==> src/rtl/word_uart_tx.sv <==
// rtl/word_uart_tx.sv - 32-bit word serializer over 8N1 UART, four bytes MSB-first
module word_uart_tx #(
    parameter int CLKS_PER_BIT = 434
) (
    input  logic        Clk,
    input  logic        Reset,
    input  logic [31:0] data_out_32,
    input  logic        data_rdy,
    output logic        tx,
    output logic        busy,
    output logic        tx_done
);

    localparam int CW = (CLKS_PER_BIT > 2) ? $clog2(CLKS_PER_BIT) : 1;
    localparam logic [CW-1:0] BAUD_LAST = CW'(CLKS_PER_BIT - 1);

    typedef enum logic [1:0] {
        IDLE  = 2'd0,
        START = 2'd1,
        DATA  = 2'd2,
        STOP  = 2'd3
    } state_t;

    state_t        state_q, state_d;
    logic [CW-1:0] baud_q, baud_d;
    logic [2:0]    bit_q, bit_d;
    logic [1:0]    byte_q, byte_d;
    logic [31:0]   shift_q, shift_d;
    logic          tx_q, tx_d;
    logic          busy_q, busy_d;
    logic          done_q, done_d;
    logic          rdy_q;
    logic          req;
    logic          bit_end;

    assign req     = data_rdy & ~rdy_q;
    assign bit_end = (baud_q == BAUD_LAST);

    always_comb begin
        state_d = state_q;
        baud_d  = baud_q;
        bit_d   = bit_q;
        byte_d  = byte_q;
        shift_d = shift_q;
        done_d  = 1'b0;
        tx_d    = 1'b1;

        if (state_q != IDLE) begin
            baud_d = bit_end ? '0 : baud_q + 1'b1;
        end

        case (state_q)
            IDLE: begin
                if (req) begin
                    state_d = START;
                    shift_d = data_out_32;
                    baud_d  = '0;
                    bit_d   = '0;
                    byte_d  = '0;
                end
            end
            START: begin
                if (bit_end) begin
                    state_d = DATA;
                    bit_d   = '0;
                end
            end
            DATA: begin
                // bit index wraps 7->0 on the way into STOP
                if (bit_end) begin
                    bit_d = bit_q + 1'b1;
                    if (bit_q == 3'd7) begin
                        state_d = STOP;
                    end
                end
            end
            STOP: begin
                if (bit_end) begin
                    if (byte_q == 2'd3) begin
                        state_d = IDLE;
                        byte_d  = '0;
                        done_d  = 1'b1;
                    end else begin
                        state_d = START;
                        byte_d  = byte_q + 1'b1;
                    end
                end
            end
            default: state_d = IDLE;
        endcase

        // tx is registered from the next state so the line moves on the same edge as the FSM
        case (state_d)
            START:   tx_d = 1'b0;
            DATA:    tx_d = shift_d[{~byte_d, bit_d}];
            default: tx_d = 1'b1;
        endcase

        busy_d = (state_d != IDLE);
    end

    always_ff @(posedge Clk or negedge Reset) begin
        if (!Reset) begin
            state_q <= IDLE;
            baud_q  <= '0;
            bit_q   <= '0;
            byte_q  <= '0;
            shift_q <= '0;
            tx_q    <= 1'b1;
            busy_q  <= 1'b0;
            done_q  <= 1'b0;
            rdy_q   <= 1'b1;
        end else begin
            state_q <= state_d;
            baud_q  <= baud_d;
            bit_q   <= bit_d;
            byte_q  <= byte_d;
            shift_q <= shift_d;
            tx_q    <= tx_d;
            busy_q  <= busy_d;
            done_q  <= done_d;
            rdy_q   <= data_rdy;
        end
    end

    assign tx      = tx_q;
    assign busy    = busy_q;
    assign tx_done = done_q;

endmodule
==> config.mk <==
export PLATFORM = ihp-sg13g2
export DESIGN_NAME = word_uart_tx
export DESIGN_NICKNAME = d
export VERILOG_FILES = /design/src/rtl/word_uart_tx.sv
export SDC_FILE = /design/constraint.sdc
export NUM_CORES = 1
export LEC_CHECK = 0
export ABC_AREA = 1
export BUFFER_PORTS_ARGS = -buffer_cell sg13g2_buf_2
export CAP_MARGIN = 20
export CORE_MARGIN = 20
export CORE_UTILIZATION = 35
export DETAILED_ROUTE_END_ITERATION = 7
export GPL_TIMING_DRIVEN = 1
export PLACE_DENSITY = 0.6
export SLEW_MARGIN = 0
export SYNTH_ARGS = -nofsm -noshare
export SYNTH_HDL_FRONTEND = slang
export SYNTH_SLANG_ARGS = --single-unit
==> constraint.sdc <==
create_clock -name Clk -period 5.03 [get_ports Clk]
set_clock_uncertainty 0.2 [all_clocks]
set_input_delay 0.503 -clock Clk [delete_from_list [all_inputs] [get_ports Clk]]
set_output_delay 0.503 -clock Clk [all_outputs]
set_load 0.01 [all_outputs]
==> ihp-sg13g2_excerpts/config.mk <==
# From ihp-sg13g2/config.mk (excerpt)
# A value set with ?= is a default, which the design's own settings replace.
export DONT_USE_CELLS += \
sg13g2_lgcp_1 \
sg13g2_sighold \
sg13g2_slgcp_1 \
sg13g2_dfrbp_2
export IO_PLACER_V ?= Metal2
export IO_PLACER_H ?= Metal3
export MIN_ROUTING_LAYER    ?= Metal2
export MAX_ROUTING_LAYER    ?= Metal5
==> ihp-sg13g2_excerpts/tech.lef <==
# From ihp-sg13g2/lef/sg13g2_tech.lef (excerpt)
LAYER Metal1
  TYPE ROUTING ;
  DIRECTION HORIZONTAL ;
  PITCH 0.42 ;
  WIDTH 0.16 ;
END Metal1
LAYER Metal2
  TYPE ROUTING ;
  DIRECTION VERTICAL ;
  PITCH 0.48 ;
  WIDTH 0.20 ;
END Metal2
LAYER Metal3
  TYPE ROUTING ;
  DIRECTION HORIZONTAL ;
  PITCH 0.42 ;
  WIDTH 0.20 ;
END Metal3
LAYER Metal4
  TYPE ROUTING ;
  DIRECTION VERTICAL ;
  PITCH 0.48 ;
  WIDTH 0.20 ;
END Metal4
LAYER Metal5
  TYPE ROUTING ;
  DIRECTION HORIZONTAL ;
  PITCH 0.42 ;
  WIDTH 0.20 ;
END Metal5
# From ihp-sg13g2/lef/sg13g2_stdcell.lef (excerpt)
SITE CoreSite
  CLASS CORE ;
  SIZE 0.48 BY 3.78 ;
END CoreSite
==> ihp-sg13g2_excerpts/setRC.tcl <==
# From ihp-sg13g2/setRC.tcl (excerpt)
# Resistance in kohm and capacitance in pF, per um of wire. Final timing uses extracted values instead.
set_layer_rc -layer Metal2 -resistance 2.53519E-03 -capacitance 1.69121E-04
set_layer_rc -layer Metal3 -resistance 1.54329E-03 -capacitance 1.82832E-04
set_layer_rc -layer Metal4 -resistance 6.31424E-04 -capacitance 1.66454E-04
set_layer_rc -layer Metal5 -resistance 6.84051E-04 -capacitance 8.57431E-05
set_wire_rc -signal -resistance 2.07259E-03 -capacitance 1.73072E-04
set_wire_rc -clock -resistance 2.48603E-03 -capacitance 1.44812E-04
==> ihp-sg13g2_excerpts/cells.lib <==
/* Parts of the Liberty data used for synthesis and timing (excerpt, values as in the source). It
   holds, for a selection of cell families, the type with the most instances after synthesis of the
   first run. Some cells of the worst setup path after synthesis of the first run are included. Some
   of that path's arcs have their delay table, in full. Other cells, attributes and tables are
   omitted. */
/* ihp-sg13g2/lib/sg13g2_stdcell_typ_1p20V_25C.lib */
library (sg13g2_stdcell_typ_1p20V_25C) {
  delay_model : table_lookup;
  capacitive_load_unit (1,pf);
  leakage_power_unit : "1pW";
  time_unit : "1ns";
  voltage_unit : "1V";
  input_threshold_pct_fall : 50;
  input_threshold_pct_rise : 50;
  nom_temperature : 25;
  nom_voltage : 1.2;
  output_threshold_pct_fall : 50;
  output_threshold_pct_rise : 50;
  slew_lower_threshold_pct_fall : 20;
  slew_lower_threshold_pct_rise : 20;
  slew_upper_threshold_pct_fall : 80;
  slew_upper_threshold_pct_rise : 80;
  operating_conditions (sg13g2_stdcell_typ_1p20V_25C) {
    process : 1;
    temperature : 25;
    voltage : 1.2;
  }
  lu_table_template (TIMING_DELAY_7x7ds1) {
    variable_1 : input_net_transition;
    variable_2 : total_output_net_capacitance;
  }
  cell (sg13g2_buf_4) {
    area : 14.5152;
    pin (X) {
      direction : "output";
      function : "A";
      timing () {
        related_pin : "A";
        timing_sense : positive_unate;
        timing_type : combinational;
        cell_rise (TIMING_DELAY_7x7ds1) {
          index_1 ("0.0186, 0.0966, 0.174, 0.3294, 0.6408, 1.263, 2.5074");
          index_2 ("0.001, 0.0936, 0.156, 0.2592, 0.432, 0.72, 1.2");
          values ( \
            "0.0708627, 0.146472, 0.190494, 0.262318, 0.382614, 0.582578, 0.915767", \
            "0.112562, 0.189354, 0.233147, 0.305124, 0.425221, 0.625319, 0.958699", \
            "0.142069, 0.221334, 0.264958, 0.336668, 0.456993, 0.657009, 0.989728", \
            "0.186016, 0.270647, 0.313167, 0.384914, 0.504516, 0.704125, 1.03711", \
            "0.250398, 0.343617, 0.387176, 0.458528, 0.576566, 0.774763, 1.10751", \
            "0.343592, 0.452729, 0.497676, 0.567669, 0.685707, 0.882699, 1.21466", \
            "0.476174, 0.609273, 0.659483, 0.731131, 0.84833, 1.04444, 1.3752" \
          );
        }
      }
    }
    pin (A) {
      direction : "input";
      capacitance : 0.00370215;
    }
  }
  cell (sg13g2_dfrbpq_1) {
    area : 48.9888;
    cell_leakage_power : 510.516;
    pin (Q) {
      direction : "output";
      function : "IQ";
    }
    pin (CLK) {
      direction : "input";
      capacitance : 0.00276968;
    }
    pin (D) {
      direction : "input";
      capacitance : 0.00141962;
    }
    pin (RESET_B) {
      direction : "input";
      capacitance : 0.00508666;
    }
    ff (IQ,IQN) {
      clear : "RESET_B'";
      clocked_on : "CLK";
      next_state : "D";
    }
  }
  cell (sg13g2_inv_1) {
    area : 5.4432;
    cell_leakage_power : 63.0032;
    pin (Y) {
      direction : "output";
      function : "!(A)";
    }
    pin (A) {
      direction : "input";
      capacitance : 0.00286745;
    }
  }
  cell (sg13g2_nand2_1) {
    area : 7.2576;
    cell_leakage_power : 81.2456;
    pin (Y) {
      direction : "output";
      function : "!(A*B)";
    }
    pin (A) {
      direction : "input";
      capacitance : 0.00288593;
    }
    pin (B) {
      direction : "input";
      capacitance : 0.00297812;
    }
  }
  cell (sg13g2_nand3_1) {
    area : 9.072;
    pin (Y) {
      direction : "output";
      function : "!(A*B*C)";
      timing () {
        related_pin : "B";
        timing_sense : negative_unate;
        timing_type : combinational;
        cell_fall (TIMING_DELAY_7x7ds1) {
          index_1 ("0.0186, 0.0966, 0.174, 0.3294, 0.6408, 1.263, 2.5074");
          index_2 ("0.001, 0.0234, 0.039, 0.0648, 0.108, 0.18, 0.3");
          values ( \
            "0.0533148, 0.188643, 0.281644, 0.435409, 0.692412, 1.12095, 1.83511", \
            "0.0793009, 0.223065, 0.316535, 0.470481, 0.727995, 1.15692, 1.87092", \
            "0.0964369, 0.254611, 0.349713, 0.504202, 0.761771, 1.19054, 1.9057", \
            "0.119542, 0.308527, 0.411013, 0.569884, 0.82877, 1.25777, 1.97299", \
            "0.151558, 0.395689, 0.514605, 0.689952, 0.960926, 1.39386, 2.10871", \
            "0.19783, 0.52577, 0.675432, 0.886294, 1.19177, 1.65365, 2.38264", \
            "0.268195, 0.709684, 0.911292, 1.18024, 1.55747, 2.09096, 2.88425" \
          );
        }
      }
    }
    pin (A) {
      direction : "input";
      capacitance : 0.00287977;
    }
    pin (B) {
      direction : "input";
      capacitance : 0.00300949;
    }
    pin (C) {
      direction : "input";
      capacitance : 0.00297917;
    }
  }
}
### The excerpt's cells in the synthesized netlist of the first run

Instances and area
* dfrbpq_1: number 52, area 2547.4 um^2
* nand2_1: number 49, area 355.6 um^2
* inv_1: number 47, area 255.8 um^2
* nand3_1: number 43, area 390.1 um^2
* buf_4: number 4, area 58.1 um^2
* other types (15): number 120, area 1208.3 um^2
* all cells: number 315, area 4815.3 um^2

### Cell delays on the worst setup path before layout of the first run

Ideal clock, no wire load.

* kind: in2reg
* arrival at the input port: 0.5030 ns

Arcs
* nand2_1: arc A to Y, edges rise to fall, input slew 0.0000 ns, fanout 2, load 0.0085 pF, cell delay 0.0549 ns, arrival at the output 0.5579 ns
* nor2_1: arc A to Y, edges fall to rise, input slew 0.0599 ns, fanout 1, load 0.0039 pF, cell delay 0.0717 ns, arrival at the output 0.6296 ns
* buf_4: arc A to X, edges rise to rise, input slew 0.0556 ns, fanout 8, load 0.0390 pF, cell delay 0.1219 ns, arrival at the output 0.7515 ns
* buf_2: arc A to X, edges rise to rise, input slew 0.0563 ns, fanout 10, load 0.0468 pF, cell delay 0.1447 ns, arrival at the output 0.8962 ns
* mux2_1: arc S to X, edges rise to fall, input slew 0.1042 ns, fanout 2, load 0.0036 pF, cell delay 0.1819 ns, arrival at the output 1.0781 ns
* nand2b_1: arc A_N to Y, edges fall to fall, input slew 0.0369 ns, fanout 1, load 0.0029 pF, cell delay 0.0782 ns, arrival at the output 1.1563 ns
* nand3_1: arc C to Y, edges fall to rise, input slew 0.0389 ns, fanout 1, load 0.0029 pF, cell delay 0.0451 ns, arrival at the output 1.2014 ns
* nand3_1: arc A to Y, edges rise to fall, input slew 0.0356 ns, fanout 1, load 0.0028 pF, cell delay 0.0609 ns, arrival at the output 1.2623 ns
* nand3_1: arc A to Y, edges fall to rise, input slew 0.0524 ns, fanout 1, load 0.0031 pF, cell delay 0.0426 ns, arrival at the output 1.3049 ns
* nand2_1: arc B to Y, edges rise to fall, input slew 0.0446 ns, fanout 1, load 0.0028 pF, cell delay 0.0513 ns, arrival at the output 1.3562 ns
* nand2_1: arc A to Y, edges fall to rise, input slew 0.0322 ns, fanout 1, load 0.0031 pF, cell delay 0.0328 ns, arrival at the output 1.3890 ns
* nand3_1: arc B to Y, edges rise to fall, input slew 0.0281 ns, fanout 1, load 0.0030 pF, cell delay 0.0689 ns, arrival at the output 1.4579 ns
* a21oi_1: arc A1 to Y, edges fall to rise, input slew 0.0527 ns, fanout 1, load 0.0014 pF, cell delay 0.0606 ns, arrival at the output 1.5185 ns

* arrival time: 1.5185 ns
* data required time: 4.7067 ns
* slack: 3.1882 ns

==> out/results.md, run 1 <==
## Run status
• status: finished clean

## Finish
• finished layout cell area: 0.00534 mm2
• area added between synthesis and finish: 10.9%
• total number of nets in the final design: 408
• number of antenna repair diodes: 0
• share of layout cells above drive strength 1: 15.2%
• Layout Utilization: 40.2%
• count of fill cells added during filler insertion: 856

## Critical path
• crit end category: register
• data arrival at the endpoint of the critical path: 2010 ps
• critical path fanouts, max: 8
• largest stage delay on the critical path: 240 ps
• Crit-path slowest cell: sg13g2_buf_1
• critical path class: register to register
• required arrival time at the worst endpoint: 4940 ps
• kind of launch point of the worst setup path: register
• CP Cell Sequence: nor2_2 -> inv_1 -> nor2_1 -> buf_1 -> buf_1 -> mux2_1 -> nand3_1 -> nand2_1 -> nand2_1 -> nand3_1 -> nand3_1 -> nand2_1 -> nand2_1 -> nand3_1 -> a21oi_1

## STA
• max frequency: 475 MHz
• max-slew violation count: 0
• number of max-fanout violations in the final report: 0
• transition at the pin with the smallest max-transition slack: 294 ps
• setup repair after global routing missed its margin: no
• Sum Neg Setup Slack: 0 ps
• worst slew margin relative to its limit: 88.3%
• slack of the critical path: 2930 ps
• count of final setup violators: 0
• final hold violations: 0
• clock period minus final worst setup slack: 2100 ps
• period utilization: 41.8%

## Pwr
• sequential power share: 75.7%
• net switching share of the total power: 13.8%
• final total power: 0.000722 W
• power density over the cells: 135 mW/mm2
• combinational fraction of design power: 2.2%
• Switch Pwr: 0.0000994 W
• Pleak: 514 nW
• peak ir drop on the vdd network: 1.22 mV
• share of total power in the clock network: 22.2%
• Internal Power: 0.000622 W

## Drt
• routed length per instance: 22.3 um
• number of optimization iterations in the first detailed-route pass: 4
• antenna-violating nets left: 0
• DRC errors left: 0
• vias per inst: 5.61
• via count: 2102
• violation count after the first detailed-route iteration: 83
• final wirelength: 8350 um

## GRT
• total routing usage reported by global routing: 4.93%
• total grt overflow: 0
• initial antenna violation count: 0
• number of global-route vias before repair: 2298
• first-pass GRT wire length: 13600 um
• maximum number of pins on one net before global-route repair: 9

## Place
• global placer's final weighted congestion: 0.510
• area of placed instances: 0.00519 mm2
• count of buffers from port buffering: 37
• HPWL reported at the end of detailed placement: 6600 um
• Worst Setup Slack post-DPL: 2690 ps

## Logic synthesis
• unique cell type count in the Yosys netlist: 20
• list of most frequent post-synthesis cells: sg13g2_dfrbpq_1 (52), sg13g2_nand2_1 (49), sg13g2_inv_1 (47)
• biggest area consumer among synthesized cells: sg13g2_dfrbpq_1
• cells after synthesis: 315
• most common flop cell mapped by yosys: sg13g2_dfrbpq_1
• Yosys warning count: 1
• sequential area share after synthesis: 52.9%
• post-synth top area share: 52.9%
• main area contributors after synthesis: sg13g2_dfrbpq_1 (53%), sg13g2_nand3_1 (8.1%), sg13g2_nand2_1 (7.4%), sg13g2_inv_1 (5.3%), sg13g2_mux2_1 (5.3%)
• flip-flop and latch count after synthesis: 52
• Syn Area/Cell: 15.3 um2
• Synth Cell Area: 0.00482 mm2
• top-count cell post-synth: sg13g2_dfrbpq_1
• post-synthesis net count: 350

## Floorplan
• # IOs: 38
• starting utilization of the core area: 36.3%
• floorplan die height: 157 um
• FP Rows: 30
• Tap Cells: 0
• area of the die: 0.0247 mm2
• chip width: 157 um
• placeable core region: 0.0133 mm2

## CTS
• clock insertion delay at the later pin of the skew report: 230 ps
• CTS tree: done
• H-tree Lvls: 3
• number of buffers created by CTS: 9
• number of clock sinks: 52
• number of instances resized during post-cts repair: 0
• Max Root-Sink Buffers: 2
• Post-CTS Hold Buffers: 0
• number of setup buffers added after CTS: 0
• clock-pin transition on the worst setup and hold timing paths: 50 ps
• root buffer cell: sg13g2_buf_4

## Min path
• classification of the worst-slack hold path: register to register

## Job
• count of max-cap constraint violations: 0

[area by class of cell]
class	instances	area (um2)	share of cell area, %
repair buffers	56	474	8.87
multi-input cells	203	1880	35.3
clock inverters	4	21.8	0.408
clock buffers	9	131	2.45
inverters	51	285	5.33
flip-flops and latches	52	2550	47.7
[worst max-delay path: cells and delay by family, from the launching register on]
kind                   cells  cell delay [ps]
muxes                      1              210
buffers and inverters      3              540
and+or+nand+nor           10              740
DFF                        1              220
AOI/OAI and AO/OA          1               70
[power groups by stage]
stage | clock network, W | registers, W | logic, W
after global placement | 0 | 0.000554 | 0.0000160
after CTS | 0.000166 | 0.000546 | 0.0000160
after global routing | 0.000180 | 0.000545 | 0.0000173
after floorplan | 0 | 0.000554 | 0.000000263
final | 0.000160 | 0.000546 | 0.0000158
after detailed placement | 0 | 0.000554 | 0.0000160
[worst paths after layout]
| check | start | endpoint | slack [ps] | depth (start not counted) |
|---|---|---|---|---|
| setup reg to reg | state_q[1] | tx | 2930 | 15 |
| max in group asynchronous | Reset | baud_q[8] | 3570 | 4 |
| hold reg to reg | byte_q[1] | tx_done | 120 | 2 |
| min in group asynchronous | Reset | shift_q[8] | 310 | 1 |
| setup / recovery | state_q[1] | tx | 2930 | 15 |
| hold / removal | byte_q[1] | tx_done | 120 | 2 |
[through the flow]
stage / hold slack, ps / std cells
finish: 121 / 375
global route: 136 / 375
CTS: 120 / 375
detailed placement: 105 / 362
global placement: 101 / 362
floorplan: 81.0 / 315
[cell families (layout without fill, tap and decap cells)]
logic type / count (synthesis) / after routing / synth area share (%)
compound gates: 39 / 39 / 7.42
xor+xnor: 2 / 2 / 0.603
buf+inv: 60 / 120 / 7.99
flops: 52 / 52 / 52.9
mux: 14 / 14 / 5.28
simple gates: 148 / 148 / 25.8
[sequential cells by signal (all words and copies together), names as in the netlist]
register / cells
shift_q: 32
baud_q: 9
bit_q: 3
byte_q: 2
state_q: 2
busy: 1
rdy_q: 1
tx: 1
tx_done: 1
[metal layers]
metal | routed length (um) | global-route usage [%] | up-vias
Metal1 | - | - | 1167
Metal2 | 4500 | 12.1 | 913
Metal3 | 3760 | 8.05 | 22
Metal4 | 81 | 0 | 0
Metal5 | 0 | 0 | -
[placed cells by master (no fill, tap or decap)]
cell and count:
sg13g2_a21oi_1 13, sg13g2_nor3_1 3, sg13g2_nor2_2 1, sg13g2_and2_1 1
sg13g2_inv_2 4, sg13g2_buf_1 19, sg13g2_nand2_2 4, sg13g2_nand2b_1 26
sg13g2_nand3_1 43, sg13g2_nor2_1 19, sg13g2_inv_1 51, sg13g2_buf_4 9
sg13g2_nor3_2 2, sg13g2_o21ai_1 24, sg13g2_dfrbpq_1 52, sg13g2_nand2_1 49
sg13g2_a22oi_1 2, sg13g2_mux2_1 14, sg13g2_xnor2_1 2, sg13g2_buf_2 37
No activity file was read; power rests on OpenSTA's default activity.
==> run 2, diff against run 1 <==
--- a/config.mk
+++ b/config.mk
@@ -12,7 +12,7 @@
 export CORE_UTILIZATION = 35
 export DETAILED_ROUTE_END_ITERATION = 7
 export GPL_TIMING_DRIVEN = 1
-export PLACE_DENSITY = 0.6
+export PLACE_DENSITY = 0.62
 export SLEW_MARGIN = 0
 export SYNTH_ARGS = -nofsm -noshare
 export SYNTH_HDL_FRONTEND = slang
==> constraint.sdc (replaced) <==
create_clock -name Clk -period 1.85 [get_ports Clk]
set_clock_uncertainty 0.2 [all_clocks]
set_input_delay 0.185 -clock Clk [delete_from_list [all_inputs] [get_ports Clk]]
set_output_delay 0.185 -clock Clk [all_outputs]
set_load 0.01 [all_outputs]
==> run 2 against run 1 <==
Against the previous run:
- utilization up 6.4 points
- sequential power grew to 2.7 times the previous value
- count of clock-buffer cells in the layout did not move
- routed wire length is 10% higher
- die area unchanged
- critical endpoint unchanged
- largest cell class unchanged
- largest power group unchanged
==> out/results.md, run 2 (synthesized netlist as in run 1, its figures left out) <==
## Run status
• status: finished clean

## Floorplan
• floorplan die height: 157 um, unchanged
• # IOs: 38, unchanged
• chip width: 157 um, unchanged
• FP Rows: 30, unchanged
• starting utilization of the core area: 36.3%, unchanged
• Tap Cells: 0, unchanged
• area of the die: 0.0247 mm2, unchanged
• placeable core region: 0.0133 mm2, unchanged

## Finish
• max reg flops: 32, unchanged
• commonest cells after routing, fill and taps aside: sg13g2_inv_1 (49), sg13g2_nand2_1 (45), sg13g2_dfrbpq_1 (45), sg13g2_nand3_1 (43), sg13g2_buf_2 (42)
• total number of nets in the final design: 466, +14%
• most common library cell in the layout ignoring fill and taps: sg13g2_inv_1
• Largest Register: shift_q
• area taken by flip-flops and latches: 0.00256 mm2, +0.50%
• registers with the highest flip-flop counts: shift_q (32), baud_q (9), bit_q (3)
• count of fill cells added during filler insertion: 797, -6.9%
• area added between synthesis and finish: 28.5%
• multi-input gate area in the final layout: 0.00190 mm2, +0.77%
• share of layout cells above drive strength 1: 18.9%, +3.7 points
• number of antenna repair diodes: 0, unchanged

## STA
• count of final setup violators: 0, unchanged
• worst slew margin relative to its limit: 90.8%, +2.5 points
• Hold WS: 15.4 ps, -105 ps
• period utilization: 99.1%, +57 points
• final hold violations: 0, unchanged
• slack of the critical path: 16.2 ps, -2910 ps
• max frequency: 545 MHz, +15%
• max-slew violation count: 0, unchanged
• Sum Neg Setup Slack: 0 ps, unchanged
• transition at the pin with the smallest max-transition slack: 230 ps, -63.5 ps
• setup repair after global routing missed its margin: yes
• number of max-fanout violations in the final report: 0, unchanged
• clock period minus final worst setup slack: 1830 ps, -270 ps

## Critical path
• capturing instance or port of the critical path: tx
• crit end category: register
• gate family responsible for the most delay along the worst path: simple AND/OR/NAND/NOR gates
• Crit path buffers/inverters: 2, -1
• data arrival at the endpoint of the critical path: 1740 ps, -270 ps
• kind of launch point of the worst setup path: register
• internal reg-to-reg setup slack: 20 ps, -2910 ps
• start point of the critical path: baud_q[2]
• worst r2r path cells: 16, +1
• Crit-path slowest cell: sg13g2_o21ai_1
• largest stage delay on the critical path: 210 ps, -30 ps
• CP Cell Sequence: inv_4 -> nand2_2 -> nor3_2 -> nand2_2 -> o21ai_1 -> nand2_2 -> buf_8 -> nand2_1 -> nand2_1 -> nand2_1 -> nand3_1 -> nand3_1 -> nand2_1 -> nand2_2 -> nand3_1 -> a21oi_1
• endpoint of the most critical register-to-register path: tx
• critical path fanouts, max: 6, -2
• critical path class: register to register
• logic depth of the worst setup path including buffers: 16, +1
• required arrival time at the worst endpoint: 1760 ps, -3180 ps
• start of the worst register-to-register path: baud_q[2]

## Place
• Worst Setup Slack post-DPL: 34.2 ps, -2660 ps
• HPWL reported at the end of detailed placement: 6870 um, +4.1%
• count of buffers from port buffering: 37, unchanged
• global placer's final weighted congestion: 0.504, -1.2%

## Drt
• DRC errors left: 0, unchanged
• via count: 2393, +14%
• antenna-violating nets left: 0, unchanged
• number of optimization iterations in the first detailed-route pass: 4, unchanged
• routed length per instance: 21.2 um, -4.7%
• violation count after the first detailed-route iteration: 83, unchanged
• final wirelength: 9180 um, +10%
• vias per inst: 5.53, -1.4%

## GRT
• maximum number of pins on one net before global-route repair: 9, unchanged
• first-pass GRT wire length: 14200 um, +5.1%
• number of global-route vias before repair: 2400, +4.4%
• total grt overflow: 0, unchanged
• total routing usage reported by global routing: 5.14%, +0.21 points
• initial antenna violation count: 0, unchanged

## Pwr
• Pleak: 482 nW, -6.3%
• power density over the cells: 324 mW/mm2, +140%
• peak ir drop on the vdd network: 3.02 mV, +150%

## CTS
• CTS tree: done
• number of clock sinks: 52, unchanged
• clock-pin transition on the worst setup and hold timing paths: 50 ps, about the same
• H-tree Lvls: 3, unchanged
• root buffer cell: sg13g2_buf_4
• number of buffers created by CTS: 9, unchanged
• Max Root-Sink Buffers: 2, unchanged
• clock insertion delay at the later pin of the skew report: 240 ps, about the same

## Job
• count of max-cap constraint violations: 0, unchanged

## Min path
• startpoint of the worst hold path: data_out_32[6]
• classification of the worst-slack hold path: primary input to register

==> run 2: repair_timing <==
| action | CTS | global route |
|---|---|---|
| resized for setup | 0 | 20 |
| setup buffers | 0 | 10 |
| hold endpoints to repair | 35 | 0 |
| setup endpoints to repair | 0 | 1 |
| hold buffers | 33 | 0 |
==> run 2: how the worst min path moves through the flow <==
stage,end,cells after the start
2_1_floorplan,rdy_q,1
3_3_place_gp,tx_done,2
3_5_place_dp,rdy_q,2
4_1_cts,shift_q[6],3
5_1_grt,shift_q[6],3
6_report,shift_q[6],3
==> run 2: worst register-to-register path: cells and delay by family, from the launching register on <==
kind	cells	stage delay [ps]
AND/OR/NAND/NOR	12	870
buffers and inverters	2	150
AO/OA/AOI/OAI	2	280
flip-flops	1	200
==> run 2: final cells by class <==
class	count	share of cell area, %
flip-flops and latches	52	41.4
inverters	51	4.78
multi-input cells	203	30.7
clock buffers	9	2.11
clock inverters	4	0.352
repair buffers	114	20.7
==> run 2: per-stage QoR <==
stage / total power (W) / util, % / cell area (um2) / instances
6_report: 0.00201 / 46.6 / 6190 / 433
2_1_floorplan: 0.00151 / - / 4820 / 315
5_1_grt: 0.00206 / 46.6 / 6190 / 433
3_3_place_gp: 0.00155 / 40.2 / 5350 / 377
3_5_place_dp: 0.00155 / 40.2 / 5350 / 377
4_1_cts: 0.00202 / 45.5 / 6040 / 423
==> run 2: report_power, final <==
group	switching (W)	internal, W
logic	0.0000288	0.0000581
registers	0.000000164	0.00149
clock network	0.000246	0.000186
total	0.000275	0.00173
==> run 2: layer usage <==
layer	vias to the layer above	routed length (um)	track usage, %
Metal1	1281	-	-
Metal2	1072	5110	13.3
Metal3	40	3910	7.88
Metal4	0	163	0
Metal5	-	0	0
==> run 3, diff against run 2 <==
--- a/config.mk
+++ b/config.mk
@@ -12,7 +12,7 @@
 export CORE_UTILIZATION = 35
 export DETAILED_ROUTE_END_ITERATION = 7
 export GPL_TIMING_DRIVEN = 1
-export PLACE_DENSITY = 0.62
+export PLACE_DENSITY = 0.6
 export SLEW_MARGIN = 0
 export SYNTH_ARGS = -nofsm -noshare
 export SYNTH_HDL_FRONTEND = slang
==> constraint.sdc (replaced) <==
create_clock -name Clk -period 1.8 [get_ports Clk]
set_clock_uncertainty 0.2 [all_clocks]
set_input_delay 0.18 -clock Clk [delete_from_list [all_inputs] [get_ports Clk]]
set_output_delay 0.18 -clock Clk [all_outputs]
set_load 0.01 [all_outputs]
==> run 3 against run 2 <==
Against the previous run:
- sequential share of layout area fell by 0.53 points
- global-route usage grew 0.10 points
- register-to-register slack improved by 30 ps
- total power is 2.4% higher
- clock power hardly changed
- critical path type unchanged
- critical endpoint unchanged
- highest routed layer is now Metal5
==> out/results.md, run 3 (synthesized netlist as in run 1, its figures left out) <==
## Finish
• registers with the highest flip-flop counts: shift_q (32), baud_q (9), bit_q (3)
• Layout Utilization: 47.2%, +0.64 points
• total number of nets in the final design: 469, +0.64%
• share of layout cells above drive strength 1: 19.7%, +0.79 points
• area taken by flip-flops and latches: 0.00256 mm2, about the same
• area added between synthesis and finish: 30.3%
• max reg flops: 32, unchanged
• count of fill cells added during filler insertion: 771, -3.3%
• number of antenna repair diodes: 0, unchanged
• multi-input gate area in the final layout: 0.00189 mm2, -0.19%
• most common library cell in the layout ignoring fill and taps: sg13g2_inv_1
• finished layout cell area: 0.00627 mm2, +1.4%
• Largest Register: shift_q
• commonest cells after routing, fill and taps aside: sg13g2_inv_1 (49), sg13g2_nand2_1 (47), sg13g2_dfrbpq_1 (44), sg13g2_buf_2 (44), sg13g2_nand3_1 (43)

## STA
• max-slew violation count: 0, unchanged
• count of final setup violators: 0, unchanged
• setup repair after global routing missed its margin: yes
• max frequency: 570 MHz, +4.6%
• Sum Neg Setup Slack: 0 ps, unchanged
• Hold WS: 113 ps, +97.6 ps
• clock period minus final worst setup slack: 1750 ps, -80.2 ps
• period utilization: 97.4%, -1.7 points
• final hold violations: 0, unchanged
• worst slew margin relative to its limit: 90.8%, about the same
• number of max-fanout violations in the final report: 0, unchanged
• transition at the pin with the smallest max-transition slack: 232 ps, +1.35 ps

## Floorplan
• FP Rows: 30, unchanged
• chip width: 157 um, unchanged
• floorplan die height: 157 um, unchanged
• # IOs: 38, unchanged
• area of the die: 0.0247 mm2, unchanged
• Tap Cells: 0, unchanged
• placeable core region: 0.0133 mm2, unchanged
• starting utilization of the core area: 36.3%, unchanged

## Critical path
• kind of launch point of the worst setup path: register
• Crit-path slowest cell: sg13g2_dfrbpq_2
• crit end category: register
• worst r2r path cells: 14, -2
• critical path class: register to register
• data arrival at the endpoint of the critical path: 1670 ps, -70 ps
• required arrival time at the worst endpoint: 1710 ps, -50 ps
• internal reg-to-reg setup slack: 50 ps, +30 ps
• endpoint of the most critical register-to-register path: tx
• gate family responsible for the most delay along the worst path: simple AND/OR/NAND/NOR gates
• start of the worst register-to-register path: baud_q[2]
• critical path fanouts, max: 4, -2
• largest stage delay on the critical path: 200 ps, about the same
• Crit path buffers/inverters: 3, +1
• CP Cell Sequence: buf_1 -> nor3_1 -> nand3_1 -> buf_1 -> nand3_1 -> nand2_1 -> a22oi_1 -> buf_1 -> nand3_1 -> nand3_1 -> nand2_1 -> nand2_1 -> nand3_1 -> a21oi_1
• Top cell by count, worst path: sg13g2_nand3_1

## GRT
• initial antenna violation count: 0, unchanged
• total grt overflow: 0, unchanged
• first-pass GRT wire length: 14600 um, +2.2%
• maximum number of pins on one net before global-route repair: 9, unchanged
• total routing usage reported by global routing: 5.24%, +0.10 points
• number of global-route vias before repair: 2494, +3.9%

## Pwr
• power density over the cells: 327 mW/mm2, +1.0%
• Switch Pwr: 0.000273 W, -0.78%
• share of total power in the clock network: 21.1%, -0.5 points
• Pleak: 480 nW, -0.32%
• Internal Power: 0.00178 W, +2.9%
• peak ir drop on the vdd network: 4.17 mV, +38%
• sequential power share: 74.4%, +0.3 points
• net switching share of the total power: 13.3%, -0.43 points
• combinational fraction of design power: 4.5%, +0.2 points

## CTS
• clock insertion delay at the later pin of the skew report: 240 ps, about the same
• Max Root-Sink Buffers: 2, unchanged
• number of clock sinks: 52, unchanged
• clock-pin transition on the worst setup and hold timing paths: 50 ps, about the same
• H-tree Lvls: 3, unchanged
• CTS tree: done
• number of buffers created by CTS: 9, unchanged
• root buffer cell: sg13g2_buf_4

## Drt
• DRC errors left: 0, unchanged
• via count: 2363, -1.3%
• final wirelength: 9120 um, -0.73%
• routed length per instance: 20.9 um, -1.4%
• antenna-violating nets left: 0, unchanged
• number of optimization iterations in the first detailed-route pass: 4, unchanged
• vias per inst: 5.42, -1.9%
• violation count after the first detailed-route iteration: 94, +13%

## Place
• area of placed instances: 0.00539 mm2, +0.78%
• count of buffers from port buffering: 37, unchanged
• HPWL reported at the end of detailed placement: 6870 um, about the same
• global placer's final weighted congestion: 0.506, +0.42%

## Job
• count of max-cap constraint violations: 0, unchanged

## Min path
• startpoint of the worst hold path: baud_q[2]
• cell count of the worst hold path: 2, -1
• Worst Hold End: baud_q[2]
• classification of the worst-slack hold path: register to register

## Run status
• status: finished clean

[run 3: worst reg2reg max path, delay by kind of cell (launching register included)]
kind	cells	stage delay, ps
compound gates	2	210
buf+inv	3	320
flops	1	200
simple gates	9	690
[run 3: routing by layer]
layer / track usage [%] / up-vias / share of wire [%] / wire (um)
Metal1: - / 1285 / - / -
Metal2: 13.5 / 1033 / 56 / 5130
Metal3: 8.09 / 43 / 42 / 3820
Metal4: 0 / 2 / 1.7 / 158
Metal5: 0 / - / 0.033 / 3
[run 3: timing repair]
action                                  4_1_cts  5_1_grt
endpoints found under the hold margin        34        0
setup buffers                                 3        8
resized for setup                             0       26
hold buffers                                 34        0
pin swaps                                     0       16
endpoints found under the setup margin        1        1
[run 3: worst max path at each step]
stage               startpoint  end  cells past startpoint
floorplan           state_q[1]   tx                     14
global placement      data_rdy   tx                     14
detailed placement    data_rdy   tx                     16
CTS                  baud_q[6]   tx                     15
global route         baud_q[2]   tx                     16
finish               baud_q[2]   tx                     14
[run 3: cell type report]
type,instances,share of cell area (%)
multi-input cells,203,30.2
clock inverters,4,0.347
repair buffers,117,21.6
inverters,51,4.89
flip-flops and latches,52,40.8
clock buffers,9,2.08
[run 3: power groups by stage]
stage | Sequential [W] | Clock [W] | Combinational, W
2_1_floorplan | 0.00155 | 0 | 0.000000679
3_3_place_gp | 0.00155 | 0 | 0.0000459
3_5_place_dp | 0.00155 | 0 | 0.0000458
4_1_cts | 0.00153 | 0.000453 | 0.0000908
5_1_grt | 0.00153 | 0.000491 | 0.0000984
6_report | 0.00153 | 0.000434 | 0.0000915
[run 3: metrics by stage]
stage / cells / power [W] / worst slack (ps)
final: 436 / 0.00205 / 46.4
after detailed placement: 378 / 0.00159 / -2.54
after global routing: 436 / 0.00211 / -108
after floorplan: 315 / 0.00155 / 179
after CTS: 428 / 0.00207 / 1.35
after global placement: 378 / 0.00159 / 37.1
